===== src/rtl/framebuffer_writer_pkg.sv =====
// Shared types and default geometry for the framebuffer write path.
// The writer takes its sizes as parameters. The constants here give the
// default 512x384 frame, 16-bit colour and 18-bit pixel BRAM address.
package framebuffer_writer_pkg;

   localparam int FRAME_WIDTH     = 512;
   localparam int FRAME_HEIGHT    = 384;
   localparam int PBRAM_ADDR_BITS = 18;
   localparam int COLOR_WIDTH     = 16;
   localparam int COORD_BITS      = 16;
   localparam int FIFO_DEPTH      = 8;

   typedef logic [COORD_BITS-1:0]      ScreenX;
   typedef logic [COORD_BITS-1:0]      ScreenY;
   typedef logic [PBRAM_ADDR_BITS-1:0] FramebufferAddr;

   // One queued pixel, packed in the same order the FIFO stores it.
   typedef struct packed {
      ScreenX      x;
      ScreenY      y;
      logic [15:0] color;
   } PixelWrite;

   // FINISH is the single cycle after the last clear write. In that cycle
   // the write enable drops and clear_done pulses.
   typedef enum logic [1:0] {
      ST_DRAIN  = 2'd0,
      ST_CLEAR  = 2'd1,
      ST_FINISH = 2'd2
   } fbw_state_e;

endpackage


===== src/rtl/framebuffer_writer_if.sv =====
// Pixel stream handshake from the raytracing controller into the writer.
// master = pixel producer, slave = framebuffer_writer.
interface framebuffer_writer_if #(
   parameter int COORD_BITS  = framebuffer_writer_pkg::COORD_BITS,
   parameter int COLOR_WIDTH = framebuffer_writer_pkg::COLOR_WIDTH
);
   import framebuffer_writer_pkg::*;

   logic                   pix_valid_in;
   logic [COORD_BITS-1:0]  pix_x_in;
   logic [COORD_BITS-1:0]  pix_y_in;
   logic [COLOR_WIDTH-1:0] pix_color_in;
   logic                   pix_ready_out;

   modport master (
      output pix_valid_in,
      output pix_x_in,
      output pix_y_in,
      output pix_color_in,
      input  pix_ready_out
   );

   modport slave (
      input  pix_valid_in,
      input  pix_x_in,
      input  pix_y_in,
      input  pix_color_in,
      output pix_ready_out
   );

endinterface


===== src/rtl/framebuffer_writer_fifo.sv =====
// Small synchronous FIFO for queued pixels.
// The head entry is presented combinationally whenever empty_o is low, so a
// pop and its data are used in the same cycle. Pushing while full and
// popping while empty are both ignored.
module pixel_fifo #(
   parameter int WIDTH = 48,
   parameter int DEPTH = 8
) (
   input  logic             clk,
   input  logic             rst,
   input  logic             push_i,
   input  logic [WIDTH-1:0] wdata_i,
   input  logic             pop_i,
   output logic [WIDTH-1:0] rdata_o,
   output logic             full_o,
   output logic             empty_o
);
   localparam int PW = $clog2(DEPTH);

   logic [WIDTH-1:0] mem_q [DEPTH];
   // The extra MSB on each pointer tells a full FIFO apart from an empty one.
   logic [PW:0]      wr_ptr_q;
   logic [PW:0]      rd_ptr_q;
   logic             do_push;
   logic             do_pop;

   assign empty_o = (wr_ptr_q == rd_ptr_q);
   assign full_o  = (wr_ptr_q[PW] != rd_ptr_q[PW]) &&
                    (wr_ptr_q[PW-1:0] == rd_ptr_q[PW-1:0]);
   assign do_push = push_i && !full_o;
   assign do_pop  = pop_i && !empty_o;
   assign rdata_o = mem_q[rd_ptr_q[PW-1:0]];

   // Storage write; the contents need no reset because the pointers gate visibility.
   always_ff @(posedge clk) begin
      if (do_push) begin
         mem_q[wr_ptr_q[PW-1:0]] <= wdata_i;
      end
   end

   // Pointer update; reset empties the FIFO.
   always_ff @(posedge clk) begin
      if (rst) begin
         wr_ptr_q <= '0;
         rd_ptr_q <= '0;
      end else begin
         if (do_push) wr_ptr_q <= wr_ptr_q + 1'b1;
         if (do_pop)  rd_ptr_q <= rd_ptr_q + 1'b1;
      end
   end

endmodule


===== src/rtl/framebuffer_writer.sv =====
// Framebuffer writer: queues shaded pixels, drops off-screen ones, turns
// (x, y) into a linear BRAM address and drives pixel_bram port A. On
// request it sweeps the whole frame with a clear colour. The controller
// therefore never has to drive the BRAM itself.
module framebuffer_writer #(
   parameter int FRAME_WIDTH  = framebuffer_writer_pkg::FRAME_WIDTH,
   parameter int FRAME_HEIGHT = framebuffer_writer_pkg::FRAME_HEIGHT,
   parameter int COLOR_WIDTH  = framebuffer_writer_pkg::COLOR_WIDTH,
   parameter int COORD_BITS   = framebuffer_writer_pkg::COORD_BITS,
   parameter int ADDR_BITS    = framebuffer_writer_pkg::PBRAM_ADDR_BITS,
   parameter int FIFO_DEPTH   = framebuffer_writer_pkg::FIFO_DEPTH
) (
   input  logic                   clk,
   input  logic                   rst,
   framebuffer_writer_if.slave    pix_if,
   input  logic                   clear_req,
   input  logic [COLOR_WIDTH-1:0] clear_color,
   output logic                   clearing_out,
   output logic                   clear_done,
   output logic                   bram_we,
   output logic [ADDR_BITS-1:0]   bram_addr,
   output logic [COLOR_WIDTH-1:0] bram_din,
   output logic [31:0]            pixel_count,
   output logic [15:0]            dropped_count
);
   import framebuffer_writer_pkg::*;

   // FRAME_WIDTH is a power of two, so the row offset is a plain shift.
   localparam int                    XSHIFT    = $clog2(FRAME_WIDTH);
   localparam int                    ENTRY_W   = 2 * COORD_BITS + COLOR_WIDTH;
   localparam logic [COORD_BITS:0]   X_LIMIT   = (COORD_BITS + 1)'(FRAME_WIDTH);
   localparam logic [COORD_BITS:0]   Y_LIMIT   = (COORD_BITS + 1)'(FRAME_HEIGHT);
   localparam logic [ADDR_BITS-1:0]  LAST_ADDR = ADDR_BITS'(FRAME_WIDTH * FRAME_HEIGHT - 1);

   fbw_state_e             state_q;
   logic                   clearing_q;
   logic                   clear_done_q;
   logic                   bram_we_q;
   logic [ADDR_BITS-1:0]   bram_addr_q;
   logic [COLOR_WIDTH-1:0] bram_din_q;
   logic [ADDR_BITS-1:0]   clear_cnt_q;
   logic [COLOR_WIDTH-1:0] clear_color_q;
   logic [31:0]            pixel_count_q;
   logic [15:0]            dropped_q;

   logic                   ready;
   logic                   accept;
   logic                   in_range;
   logic                   push;
   logic                   pop;
   logic                   fifo_full;
   logic                   fifo_empty;
   logic [ENTRY_W-1:0]     wr_entry;
   logic [ENTRY_W-1:0]     rd_entry;
   logic [COORD_BITS-1:0]  rd_x;
   logic [COORD_BITS-1:0]  rd_y;
   logic [COLOR_WIDTH-1:0] rd_color;
   logic [ADDR_BITS-1:0]   pix_addr_d;

   // Ready is the only unregistered output. It must fall in the same cycle the FIFO fills.
   assign ready                = !fifo_full && !clearing_q;
   assign pix_if.pix_ready_out = ready;
   assign accept               = pix_if.pix_valid_in && ready;
   assign in_range             = ({1'b0, pix_if.pix_x_in} < X_LIMIT) &&
                                 ({1'b0, pix_if.pix_y_in} < Y_LIMIT);
   assign push                 = accept && in_range;
   assign pop                  = (state_q == ST_DRAIN) && !fifo_empty;
   assign wr_entry             = {pix_if.pix_x_in, pix_if.pix_y_in, pix_if.pix_color_in};
   assign {rd_x, rd_y, rd_color} = rd_entry;

   // Linear address of the head pixel: row shifted up past the column bits, plus column.
   always_comb begin
      pix_addr_d = (ADDR_BITS'(rd_y) << XSHIFT) + ADDR_BITS'(rd_x);
   end

   pixel_fifo #(
      .WIDTH (ENTRY_W),
      .DEPTH (FIFO_DEPTH)
   ) u_fifo (
      .clk     (clk),
      .rst     (rst),
      .push_i  (push),
      .wdata_i (wr_entry),
      .pop_i   (pop),
      .rdata_o (rd_entry),
      .full_o  (fifo_full),
      .empty_o (fifo_empty)
   );

   // Control FSM plus every registered output. DRAIN empties the FIFO before
   // a pending clear may start, so pixels already accepted always land first.
   always_ff @(posedge clk) begin
      if (rst) begin
         state_q       <= ST_DRAIN;
         clearing_q    <= 1'b0;
         clear_done_q  <= 1'b0;
         bram_we_q     <= 1'b0;
         bram_addr_q   <= '0;
         bram_din_q    <= '0;
         clear_cnt_q   <= '0;
         clear_color_q <= '0;
         pixel_count_q <= '0;
         dropped_q     <= '0;
      end else begin
         clear_done_q <= 1'b0;

         // A request that arrives while a clear is pending or running is dropped, not queued.
         if (clear_req && !clearing_q) begin
            clearing_q    <= 1'b1;
            clear_color_q <= clear_color;
         end

         if (accept && !in_range && (dropped_q != 16'hFFFF)) begin
            dropped_q <= dropped_q + 16'd1;
         end

         case (state_q)
            ST_DRAIN: begin
               if (pop) begin
                  bram_we_q     <= 1'b1;
                  bram_addr_q   <= pix_addr_d;
                  bram_din_q    <= rd_color;
                  pixel_count_q <= pixel_count_q + 32'd1;
               end else begin
                  bram_we_q <= 1'b0;
                  if (clearing_q) begin
                     state_q     <= ST_CLEAR;
                     clear_cnt_q <= '0;
                  end
               end
            end
            ST_CLEAR: begin
               bram_we_q   <= 1'b1;
               bram_addr_q <= clear_cnt_q;
               bram_din_q  <= clear_color_q;
               clear_cnt_q <= clear_cnt_q + 1'b1;
               if (clear_cnt_q == LAST_ADDR) begin
                  state_q <= ST_FINISH;
               end
            end
            ST_FINISH: begin
               bram_we_q    <= 1'b0;
               clear_done_q <= 1'b1;
               clearing_q   <= 1'b0;
               state_q      <= ST_DRAIN;
            end
            default: begin
               bram_we_q <= 1'b0;
               state_q   <= ST_DRAIN;
            end
         endcase
      end
   end

   assign clearing_out  = clearing_q;
   assign clear_done    = clear_done_q;
   assign bram_we       = bram_we_q;
   assign bram_addr     = bram_addr_q;
   assign bram_din      = bram_din_q;
   assign pixel_count   = pixel_count_q;
   assign dropped_count = dropped_q;

endmodule

===== src/flat_wrapper.sv =====
// flat-port wrapper written by rule: the top's interface ports become plain ports
module framebuffer_writer_flat import framebuffer_writer_pkg::*;
#(
   parameter int FRAME_WIDTH  = framebuffer_writer_pkg::FRAME_WIDTH,
   parameter int FRAME_HEIGHT = framebuffer_writer_pkg::FRAME_HEIGHT,
   parameter int COLOR_WIDTH  = framebuffer_writer_pkg::COLOR_WIDTH,
   parameter int COORD_BITS   = framebuffer_writer_pkg::COORD_BITS,
   parameter int ADDR_BITS    = framebuffer_writer_pkg::PBRAM_ADDR_BITS,
   parameter int FIFO_DEPTH   = framebuffer_writer_pkg::FIFO_DEPTH
)
  (clk, rst, clear_req, clear_color, clearing_out, clear_done, bram_we, bram_addr, bram_din, pixel_count, dropped_count, pix_if_pix_valid_in, pix_if_pix_x_in, pix_if_pix_y_in, pix_if_pix_color_in, pix_if_pix_ready_out);
  framebuffer_writer_if #(.COORD_BITS(COORD_BITS), .COLOR_WIDTH(COLOR_WIDTH)) pix_if_i ();
  input  logic clk;
  input  logic rst;
  input  logic clear_req;
  input  logic [COLOR_WIDTH-1:0] clear_color;
  output logic clearing_out;
  output logic clear_done;
  output logic bram_we;
  output logic [ADDR_BITS-1:0] bram_addr;
  output logic [COLOR_WIDTH-1:0] bram_din;
  output logic [31:0] pixel_count;
  output logic [15:0] dropped_count;
  input wire logic [$bits(pix_if_i.pix_valid_in)-1:0] pix_if_pix_valid_in;
  input wire logic [$bits(pix_if_i.pix_x_in)-1:0] pix_if_pix_x_in;
  input wire logic [$bits(pix_if_i.pix_y_in)-1:0] pix_if_pix_y_in;
  input wire logic [$bits(pix_if_i.pix_color_in)-1:0] pix_if_pix_color_in;
  output wire logic [$bits(pix_if_i.pix_ready_out)-1:0] pix_if_pix_ready_out;
  assign pix_if_i.pix_valid_in = pix_if_pix_valid_in;
  assign pix_if_i.pix_x_in = pix_if_pix_x_in;
  assign pix_if_i.pix_y_in = pix_if_pix_y_in;
  assign pix_if_i.pix_color_in = pix_if_pix_color_in;
  assign pix_if_pix_ready_out = pix_if_i.pix_ready_out;
  framebuffer_writer #(.FRAME_WIDTH(FRAME_WIDTH), .FRAME_HEIGHT(FRAME_HEIGHT), .COLOR_WIDTH(COLOR_WIDTH), .COORD_BITS(COORD_BITS), .ADDR_BITS(ADDR_BITS), .FIFO_DEPTH(FIFO_DEPTH)) u_core (.clk(clk), .rst(rst), .pix_if(pix_if_i), .clear_req(clear_req), .clear_color(clear_color), .clearing_out(clearing_out), .clear_done(clear_done), .bram_we(bram_we), .bram_addr(bram_addr), .bram_din(bram_din), .pixel_count(pixel_count), .dropped_count(dropped_count));
endmodule

===== config.mk =====
export PLATFORM = ihp-sg13g2
export DESIGN_NAME = framebuffer_writer_flat
export DESIGN_NICKNAME = d
export VERILOG_FILES = /design/src/rtl/framebuffer_writer_pkg.sv /design/src/rtl/framebuffer_writer_if.sv /design/src/rtl/framebuffer_writer_fifo.sv /design/src/rtl/framebuffer_writer.sv /design/src/flat_wrapper.sv
export SDC_FILE = /design/constraint.sdc
export NUM_CORES = 1
export LEC_CHECK = 0
export BUFFER_PORTS_ARGS = -buffer_cell sg13g2_buf_4
export CAP_MARGIN = 10
export CORE_MARGIN = 22
export CORE_UTILIZATION = 35
export CTS_BUF_LIST = sg13g2_buf_4 sg13g2_buf_8 sg13g2_buf_16
export CTS_CLUSTER_SIZE = 6
export DETAILED_ROUTE_END_ITERATION = 7
export PLACE_DENSITY = 0.61
export SLEW_MARGIN = 15
export SYNTH_ARGS = -nofsm -noshare
export SYNTH_HDL_FRONTEND = slang
export SYNTH_SLANG_ARGS = --single-unit

===== constraint.sdc =====
create_clock -name clk -period 3.5 [get_ports clk]
set_input_delay 0.175 -clock clk [delete_from_list [all_inputs] [get_ports clk]]
set_output_delay 0.175 -clock clk [all_outputs]
set_load 0.01 [all_outputs]

==> results of run 1 <==
[sequential cells by signal, summed over array words and instances (netlist names), named ones only]
signal,cells
u_core.u_fifo.mem_q,328
u_core.pixel_count,32
u_core.bram_addr,18
u_core.clear_cnt_q,18
u_core.bram_din,16
u_core.clear_color_q,16
u_core.dropped_count,16
u_core.u_fifo.rd_ptr_q,4
u_core.u_fifo.wr_ptr_q,4
u_core.state_q,2
u_core.bram_we,1
u_core.clear_done,1
u_core.clearing_out,1
[cells in the final DEF (no fill, tap or decap), types with 6 or more instances in the layout]
master / netlist / layout
a21oi_1: 68 / 68
a221oi_1: 10 / 10
a22oi_1: 28 / 28
and2_1: 61 / 61
and3_1: 7 / 7
and4_1: 11 / 11
buf_1: 120 / 119
buf_16: 2 / 97
buf_2: 44 / 9
buf_4: 9 / 153
dfrbpq_1: 460 / 460
dlygate4sd3_1: 0 / 22
inv_1: 16 / 16
mux2_1: 310 / 310
mux4_1: 82 / 82
nand2_1: 92 / 92
nand3_1: 19 / 19
nand4_1: 10 / 10
nor2_1: 103 / 103
nor2b_1: 29 / 29
nor3_1: 12 / 12
nor4_1: 6 / 6
o21ai_1: 10 / 10
tiehi: 1 / 460
xnor2_1: 37 / 37
xor2_1: 48 / 48
[area by class of cell]
| class | count | area share |
|---|---|---|
| sequential | 460 | 0.468 |
| multi-input combinational | 961 | 0.297 |
| clock buffer | 97 | 0.0913 |
| timing repair buffer | 303 | 0.0732 |
| tie | 460 | 0.0693 |
| inverter | 16 | 0.00181 |
| clock inverter | 1 | 0.000151 |
[worst max-delay path by stage]
stage / start / slack (ns) / depth (start not counted) / endpoint
finish: u_core.u_fifo.wr_ptr_q[2]$_SDFFE_PP0P_ / 1.10 / 9 / u_core.u_fifo.mem_q[3][2]$_DFFE_PP_
global route: u_core.u_fifo.wr_ptr_q[2]$_SDFFE_PP0P_ / 0.85 / 9 / u_core.u_fifo.mem_q[3][8]$_DFFE_PP_
CTS: u_core.u_fifo.wr_ptr_q[2]$_SDFFE_PP0P_ / 1.12 / 9 / u_core.u_fifo.mem_q[3][9]$_DFFE_PP_
detailed placement: u_core.u_fifo.wr_ptr_q[2]$_SDFFE_PP0P_ / 1.13 / 9 / u_core.u_fifo.mem_q[3][9]$_DFFE_PP_
global placement: pix_if_pix_x_in[10] / 1.14 / 9 / u_core.u_fifo.mem_q[2][40]$_DFFE_PP_
floorplan: register / 1.71 / 13 / u_core.bram_addr[17]$_SDFFE_PP0P_
[repair_timing]
item / 4_1_cts / 5_1_grt
hold buffers: 21 / 1
hold endpoints to repair: 26 / 1
setup endpoints to repair: 0 / 0
[power breakdown]
group          switching [uW]  internal (uW)
sequential               11.5           7160
combinational             156           87.8
clock                    1760           4020
total                    1930          11300
[per-stage QoR]
| stage | total power [uW] | instance area (sq um) |
|---|---|---|
| 3_3_place_gp | 7440 | 43400 |
| 5_1_grt | 13500 | 48200 |
| 6_report | 13200 | 48200 |
| 4_1_cts | 13300 | 48200 |
| 3_5_place_dp | 7440 | 43400 |
| 2_1_floorplan | 7350 | 41900 |
[logic make-up after synthesis]
logic type	Yosys count	synth area share
compound gates	116	0.0300
xor+xnor	85	0.0320
buf+inv	198	0.0452
simple gates	368	0.0817
flops	460	0.584
mux	392	0.227
other cells	1	0.000188
[metal layers]
metal | vias up | share of wire
Metal2 | 5920 | 0.51
Metal1 | 7002 | -
Metal3 | 94 | 0.48
Metal4 | 2 | 0.012
Metal5 | - | 0.000099
[worst register-to-register path: stages (launching register included)]
cell,delay [ns]
dfrbpq_1,0.26
xor2_1,0.19
nor3_1,0.06
a21oi_1,0.11
and2_1,0.16
nand3_1,0.23
nor3_1,0.50
buf_2,0.29
buf_1,0.26
mux2_1,0.21
==> flow_summary.toml, run 1 <==
[run_status]
status = "finished, violations left"
violations = "fanout limit"

[global_routing]
antenna_found_initial = 0
grt_pass1_wl_mm = 108
grt_util_all_layers = 0.0659
grt_use_metal3 = 0.116
gr-usage-metal4 = 0
grt_use_metal2 = 0.151
grt.busiest_layer = "Metal2"
grt_pass1_vias = 14300
grt_overflow = 0
grt_max_degree = 17

[cells_and_area]
regArea_sq_um = 22500
fin_util = 0.442
antennaDiodeCount = 0
multi_input_area_sq_um = 14300
fillers = 6130
area_growth_syn_to_layout_pct = 24.9
finalNetCount = 2364
final_cells = 2298
drive_gt1_frac = 0.116

[logic_synthesis]
syn_inst = 1620
yosys-top-cells-area = "dfrbpq_1, mux2_1, mux4_1, buf_1, nor2_1"
postSynthAreaPerCell_sq_um = 23.8
yosysTopAreaCell = "dfrbpq_1"
synth_most_common_cell = "dfrbpq_1"
netlist-cell-type-count = 35
synth-seq-cells = 460
synth_top_area_frac = 0.584
yosys_warnings = 1
syn_area_sq_um = 38600
yosys_most_used_dff = "dfrbpq_1"
ys_seq_area_frac = 0.584
ys_top_cells_by_count = "dfrbpq_1, mux2_1, buf_1"

[placed_design]
placed_cells = 2178
io_buffer_count = 153
place_congestion = 0.548
hpwlAfterDp_mm = 53.2
place_ws_ns = 1.13

[timing]
timing.fmax_mhz = 417
drv_fanout = 1
fin_setup_tns_ns = 0
tightestPinTransition_ns = 0.693
period_minus_slack_ns = 2.40
finClkSkew_ns = 0.0113
finalCritPeriodShare = 0.685
hold_violations = 0
slew_violations = 0
hold_ws_ns = 0.0692
finalSetupViolations = 0
slew_headroom = 0.724
setup_ws_ns = 1.10
rsz0062_at_grt = "no"

[critical_path]
crit_type = "reg2reg"
r2r_setup_slack_ns = 1.10
path_max_fanout = 8
path_cells = "xor2_1, nor3_1, a21oi_1, and2_1, nand3_1, nor3_1, buf_2, buf_1, mux2_1"
critPathMaxStageDelay_ns = 0.50
reg2regPathDepth = 9
reg2reg_to = "u_core.u_fifo.mem_q[3][2]$_DFFE_PP_"
cp.arrival_ns = 2.60
worst_path_max_delay_cell = "nor3_1"
cpMostUsedCell = "nor3_1"
timing.rr.start = "u_core.u_fifo.wr_ptr_q[2]$_SDFFE_PP0P_"
cp.required_ns = 3.70
crit_buf_inv = 2
end_kind = "register"
path_delay_family = "simple AND/OR/NAND/NOR gates"
startpoint_type = "register"

[detailed_routing]
drt_iter0_drc = 441
wl_metal2_mm = 35.8
firstDrtPassIters = 4
wl_metal3_mm = 34.1
drcViolationCount = 0
route.metal4.wl_um = 851
viasPerCell = 5.66
vias = 13000
wl_per_cell_um = 30.8
ant_nets = 0
drt-total-wl_mm = 70.8

[floorplan]
design.die.area_sq_um = 141000
io-pin-count = 154
core_region_area_sq_um = 109000
nWellTaps = 0
chipWidth_um = 376
start_util = 0.354
rows = 87
fp.dieH_um = 376

[job]
maxCapViolCount = 0

[clocking]
cts_buffers = 94
cts_tree = "done"
cts_setup_buffers = 0
cts-resized-gates = 0
ctsLongestPathBuffers = 3
cts.sinks = 460
path_clk_slew_ns = 0.02
cts-root-buf = "buf_16"
clock_latency_ns = 0.33
cts_max_level = 4

[min_path]
worstHoldStart = "pix_if_pix_x_in[2]"
hold_path_class = "in2reg"
holdPathEnd = "u_core.u_fifo.mem_q[7][34]$_DFFE_PP_"
hold_depth = 2

[pwr]
vdd_ir_drop_max_uv = 5200
p_per_area_nw_per_um2 = 274
p_leak_uw = 4.15
Note: power is estimated with default switching activity, not from simulation.
==> run 2, diff against run 1 <==
- clock period: 3.5 -> 2.5 ns (I/O delays scaled with it)
==> run 2 against run 1 <==
Effect of this change: the flow still finishes with violations (fanout limit); utilization increased by 0.39 points; combinational power increased by 50%; worst setup slack worse by 0.83 ns; wire length grew 2.5%; sequential cell count unchanged; clock skew up 0.0081 ns; critical path depth unchanged; worst hold slack worse by 0.034 ns; critical endpoint is now u_core.u_fifo.mem_q[3][15]$_DFFE_PP_.
==> flow_summary.toml, run 2 (same netlist as run 1, synthesis figures left out) <==
[cells_and_area]
fin_util = 0.446
drive_gt1_frac = 0.120
finalNetCount = 2391
antennaDiodeCount = 0
area_growth_syn_to_layout_pct = 26.0
final_cells = 2325
mostFrequentLayoutCells = "dfrbpq_1, tiehi, mux2_1, buf_4, buf_1"
largest_reg_flops = 328

[critical_path]
path_cells = "xor2_1, nor3_1, a21oi_1, and2_1, nand3_1, nor3_1, buf_1, buf_2, mux2_1"
path_max_fanout = 8
path_delay_family = "simple AND/OR/NAND/NOR gates"
startpoint_type = "register"
crit_type = "reg2reg"
crit_buf_inv = 2
cp.arrival_ns = 2.43
cpMostUsedCell = "nor3_1"
end_kind = "register"
cp.required_ns = 2.70
worst_path_max_delay_cell = "buf_1"
r2r_setup_slack_ns = 0.27
critPathMaxStageDelay_ns = 0.30

[floorplan]
design.die.area_sq_um = 141000
fp.dieH_um = 376
start_util = 0.354
io-pin-count = 154
core_region_area_sq_um = 109000
chipWidth_um = 376
nWellTaps = 0
rows = 87

[run_status]
status = "finished, violations left"
violations = "fanout limit"

[pwr]
p_per_area_nw_per_um2 = 380
vdd_ir_drop_max_uv = 6240
p_leak_uw = 4.12

[clocking]
ctsLongestPathBuffers = 3
cts_tree = "done"
cts_buffers = 94
clock_latency_ns = 0.33
cts.sinks = 460
path_clk_slew_ns = 0.02
cts_setup_buffers = 0
cts_max_level = 4
cts-root-buf = "buf_16"

[placed_design]
placed_cells = 2188
hpwlAfterDp_mm = 54.8
place_congestion = 0.545
io_buffer_count = 153

[detailed_routing]
viasPerCell = 5.69
drcViolationCount = 0
drt_iter0_drc = 509
drt-total-wl_mm = 72.5
wl_per_cell_um = 31.2
vias = 13200
firstDrtPassIters = 4
ant_nets = 0

[global_routing]
grt_util_all_layers = 0.0670
grt_pass1_vias = 14700
grt_overflow = 0
grt_pass1_wl_mm = 111
antenna_found_initial = 0
grt_max_degree = 17

[min_path]
hold_path_class = "in2reg"

[timing]
rsz0062_at_grt = "no"
finalCritPeriodShare = 0.892
finClkSkew_ns = 0.0194
slew_headroom = 0.826
drv_fanout = 1
timing.fmax_mhz = 448
hold_ws_ns = 0.0348
hold_violations = 0
finalSetupViolations = 0
fin_setup_tns_ns = 0
tightestPinTransition_ns = 0.437
period_minus_slack_ns = 2.23
slew_violations = 0

[job]
maxCapViolCount = 0
## run 2: cell types whose count changed in the layout (fill, tap and decap cells not counted)
cell           before  now
buf_2               9   14
buf_4             153  156
buf_8               0    2
dlygate4sd3_1      22   39
nand2_1            92   91
nand2_2             1    2
nand2b_1            5    4
nand2b_2            0    1
## run 2: path summary, 6_finish.rpt
kind / from / cells after the start / end
worst max-delay path: u_core.u_fifo.wr_ptr_q[0]$_SDFFE_PP0P_ / 9 / u_core.u_fifo.mem_q[3][15]$_DFFE_PP_
worst min-delay path: pix_if_pix_color_in[1] / 2 / u_core.u_fifo.mem_q[1][1]$_DFFE_PP_
worst max register to register: u_core.u_fifo.wr_ptr_q[0]$_SDFFE_PP0P_ / 9 / u_core.u_fifo.mem_q[3][15]$_DFFE_PP_
worst min register to register: u_core.u_fifo.mem_q[1][46]$_DFFE_PP_ / 1 / u_core.u_fifo.mem_q[1][46]$_DFFE_PP_
## run 2: area by class of cell
type	instances	area, sq um
fill	6132	60500
sequential	460	22500
multi-input combinational	961	14300
clock buffer	97	4400
timing repair buffer	330	3940
tie	460	3340
inverter	16	87.1
clock inverter	1	7.26
## run 2: routing by layer
metal / up-vias / wire length (um) / GRT usage
Metal2: 6050 / 37100 / 0.155
Metal4: 2 / 610 / 0.000387
Metal3: 125 / 34800 / 0.116
Metal5: - / 1 / 0
Metal1: 7052 / - / -
## run 2: timing repair
item / CTS / global route
hold buffers: 39 / 0
gates resized for setup: 0 / 4
endpoints found under the hold margin: 162 / 0
endpoints found under the setup margin: 0 / 12
## run 2: power breakdown
group	switching, uW	total (uW)	internal, uW
Combinational	227	366	139
Sequential	17.0	10000	10000
Clock	2450	8080	5620
Total	2700	18500	15800
## run 2: through the flow
step	setup WS (ns)	power [uW]	instance area, sq um
floorplan	0.709	10300	41900
global placement	0.233	10400	43600
detailed placement	0.218	10400	43600
CTS	0.158	18600	48600
global route	0.00387	18900	48600
finish	0.270	18500	48600
==> run 3, diff against run 2 <==
- SYNTH_HIERARCHICAL: not set -> 1
==> run 3 against run 2 <==
Effect of this change: the flow still finishes with violations (fanout limit); total power grew 0.19%; count of clock-buffer cells in the layout is the same; highest routed layer unchanged; sequential share of layout area shrank 1.4 points; global-route usage is essentially flat; sequential power is essentially flat; wire length grew 2.2%; worst setup slack gained 0.12 ns; clock power is essentially flat; clock skew shrank 0.0098 ns.
==> flow_summary.toml, run 3 <==
[timing]
drv_fanout = 1
period_minus_slack_ns = 2.11
finClkSkew_ns = 0.00955
tightestPinTransition_ns = 0.417
rsz0062_at_grt = "no"
slew_headroom = 0.834
hold_violations = 0
finalCritPeriodShare = 0.845
fin_setup_tns_ns = 0
finalSetupViolations = 0
timing.fmax_mhz = 473
slew_violations = 0

[floorplan]
start_util = 0.353
fp.dieH_um = 380
nWellTaps = 0
design.die.area_sq_um = 144000
core_region_area_sq_um = 112000
chipWidth_um = 380
rows = 88
io-pin-count = 154

[placed_design]
hpwlAfterDp_mm = 56.3
placed_cells = 2238
place_congestion = 0.522
io_buffer_count = 153
place_area_sq_um = 44900

[min_path]
hold_path_class = "in2reg"
hold_depth = 3
worstHoldStart = "pix_if_pix_y_in[7]"

[cells_and_area]
fillers = 6225
finalNetCount = 2452
area_growth_syn_to_layout_pct = 27.1
final_cells = 2386
fin_area_sq_um = 50100
mostFrequentLayoutCells = "dfrbpq_1, tiehi, mux2_1, buf_4, buf_1"
drive_gt1_frac = 0.137
largest_reg_flops = 328
antennaDiodeCount = 0
fin_util = 0.449

[critical_path]
end_kind = "register"
critical_path_cell_count = 11
cp.required_ns = 2.71
crit_type = "reg2reg"
worst_path_max_delay_cell = "dfrbpq_1"
timing.rr.start = "u_core/u_fifo/wr_ptr_q[2]$_SDFFE_PP0P_"
path_delay_family = "simple AND/OR/NAND/NOR gates"
startpoint_type = "register"
cp.arrival_ns = 2.33
path_cells = "xor2_1, nor4_2, or2_1, nor4_1, buf_1, nor2b_1, inv_1, nor4_2, buf_1, buf_2, mux2_1"
crit_buf_inv = 4
reg2regPathDepth = 11
startpoint = "u_core/u_fifo/wr_ptr_q[2]$_SDFFE_PP0P_"
critPathMaxStageDelay_ns = 0.29
path_max_fanout = 8

[clocking]
cts-root-buf = "buf_16"
cts_setup_buffers = 0
cts_max_level = 4
cts_hold_buf = 50
ctsLongestPathBuffers = 3
cts_tree = "done"
cts_buffers = 94
path_clk_slew_ns = 0.02
cts-resized-gates = 0
cts.sinks = 460
clock_latency_ns = 0.33

[logic_synthesis]
postSynthAreaPerCell_sq_um = 24.3
syn_area_sq_um = 39400
yosys_warnings = 5
syn_inst = 1625

[global_routing]
grt_overflow = 0
grt.busiest_layer = "Metal2"
grt_util_all_layers = 0.0671
grt_max_degree = 17
gr-usage-metal4 = 0.000529
antenna_found_initial = 0
grt_pass1_wl_mm = 111
grt_pass1_vias = 15000
grt_use_metal2 = 0.156
grt_use_metal3 = 0.115

[detailed_routing]
drt-total-wl_mm = 74.1
drt_iter0_drc = 472
ant_nets = 0
viasPerCell = 5.76
firstDrtPassIters = 4
wl_per_cell_um = 31.1
vias = 13700
drcViolationCount = 0

[pwr]
p_per_area_nw_per_um2 = 369
power_uw = 18500
vdd_ir_drop_max_uv = 4930
p_leak_uw = 4.21

[run_status]
status = "finished, violations left"
violations = "fanout limit"

[job]
maxCapViolCount = 0
[run 3: cell count changes in the layout (fill, tap and decap cells not counted), sizes merged, moves of 11 or more]
cell         delta
mux2           +61
a22oi          +15
nor2           -15
xor2           -17
buf            +29
nor2b          -22
dlygate4sd3    +11
and2           -54
o21ai          +20
[run 3: through the flow]
stage | setup WS (ns) | hold WS, ns
global route | 0.184 | 0.137
CTS | 0.387 | 0.136
finish | 0.386 | 0.176
detailed placement | 0.334 | 0.293
floorplan | 0.432 | 0.231
global placement | 0.372 | 0.287
[run 3: final timing paths]
kind                                                               to  slack (ns)
worst max-delay path             u_core/u_fifo/mem_q[0][35]$_DFFE_PP_        0.39
worst min-delay path             u_core/u_fifo/mem_q[0][23]$_DFFE_PP_        0.18
worst max register to register   u_core/u_fifo/mem_q[0][35]$_DFFE_PP_        0.39
worst min register to register  u_core/dropped_count[15]$_SDFFE_PP0P_        0.30
[run 3: tightest hold or removal path: stages]
cell	delay [ns]
buf_4	0.06
buf_1	0.14
mux2_1	0.14
[run 3: per-layer routing]
| layer | vias up | routed length, um |
|---|---|---|
| Metal1 | 7333 | - |
| Metal5 | - | 21 |
| Metal3 | 122 | 35000 |
| Metal4 | 4 | 869 |
| Metal2 | 6273 | 38200 |
[run 3: report_power, final]
group          internal (uW)  switching, uW
clock network           5620           2470
logic                    140            243
registers              10000           15.3
total                  15800           2730
[run 3: cell type report]
class / count / area (sq um) / share of cell area
clock buffer: 97 / 4400 / 0.0878
clock inverter: 1 / 7.26 / 0.000145
inverter: 26 / 142 / 0.00282
multi-input combinational: 972 / 15000 / 0.299
sequential: 460 / 22500 / 0.450
tie: 460 / 3340 / 0.0666
timing repair buffer: 370 / 4710 / 0.0939
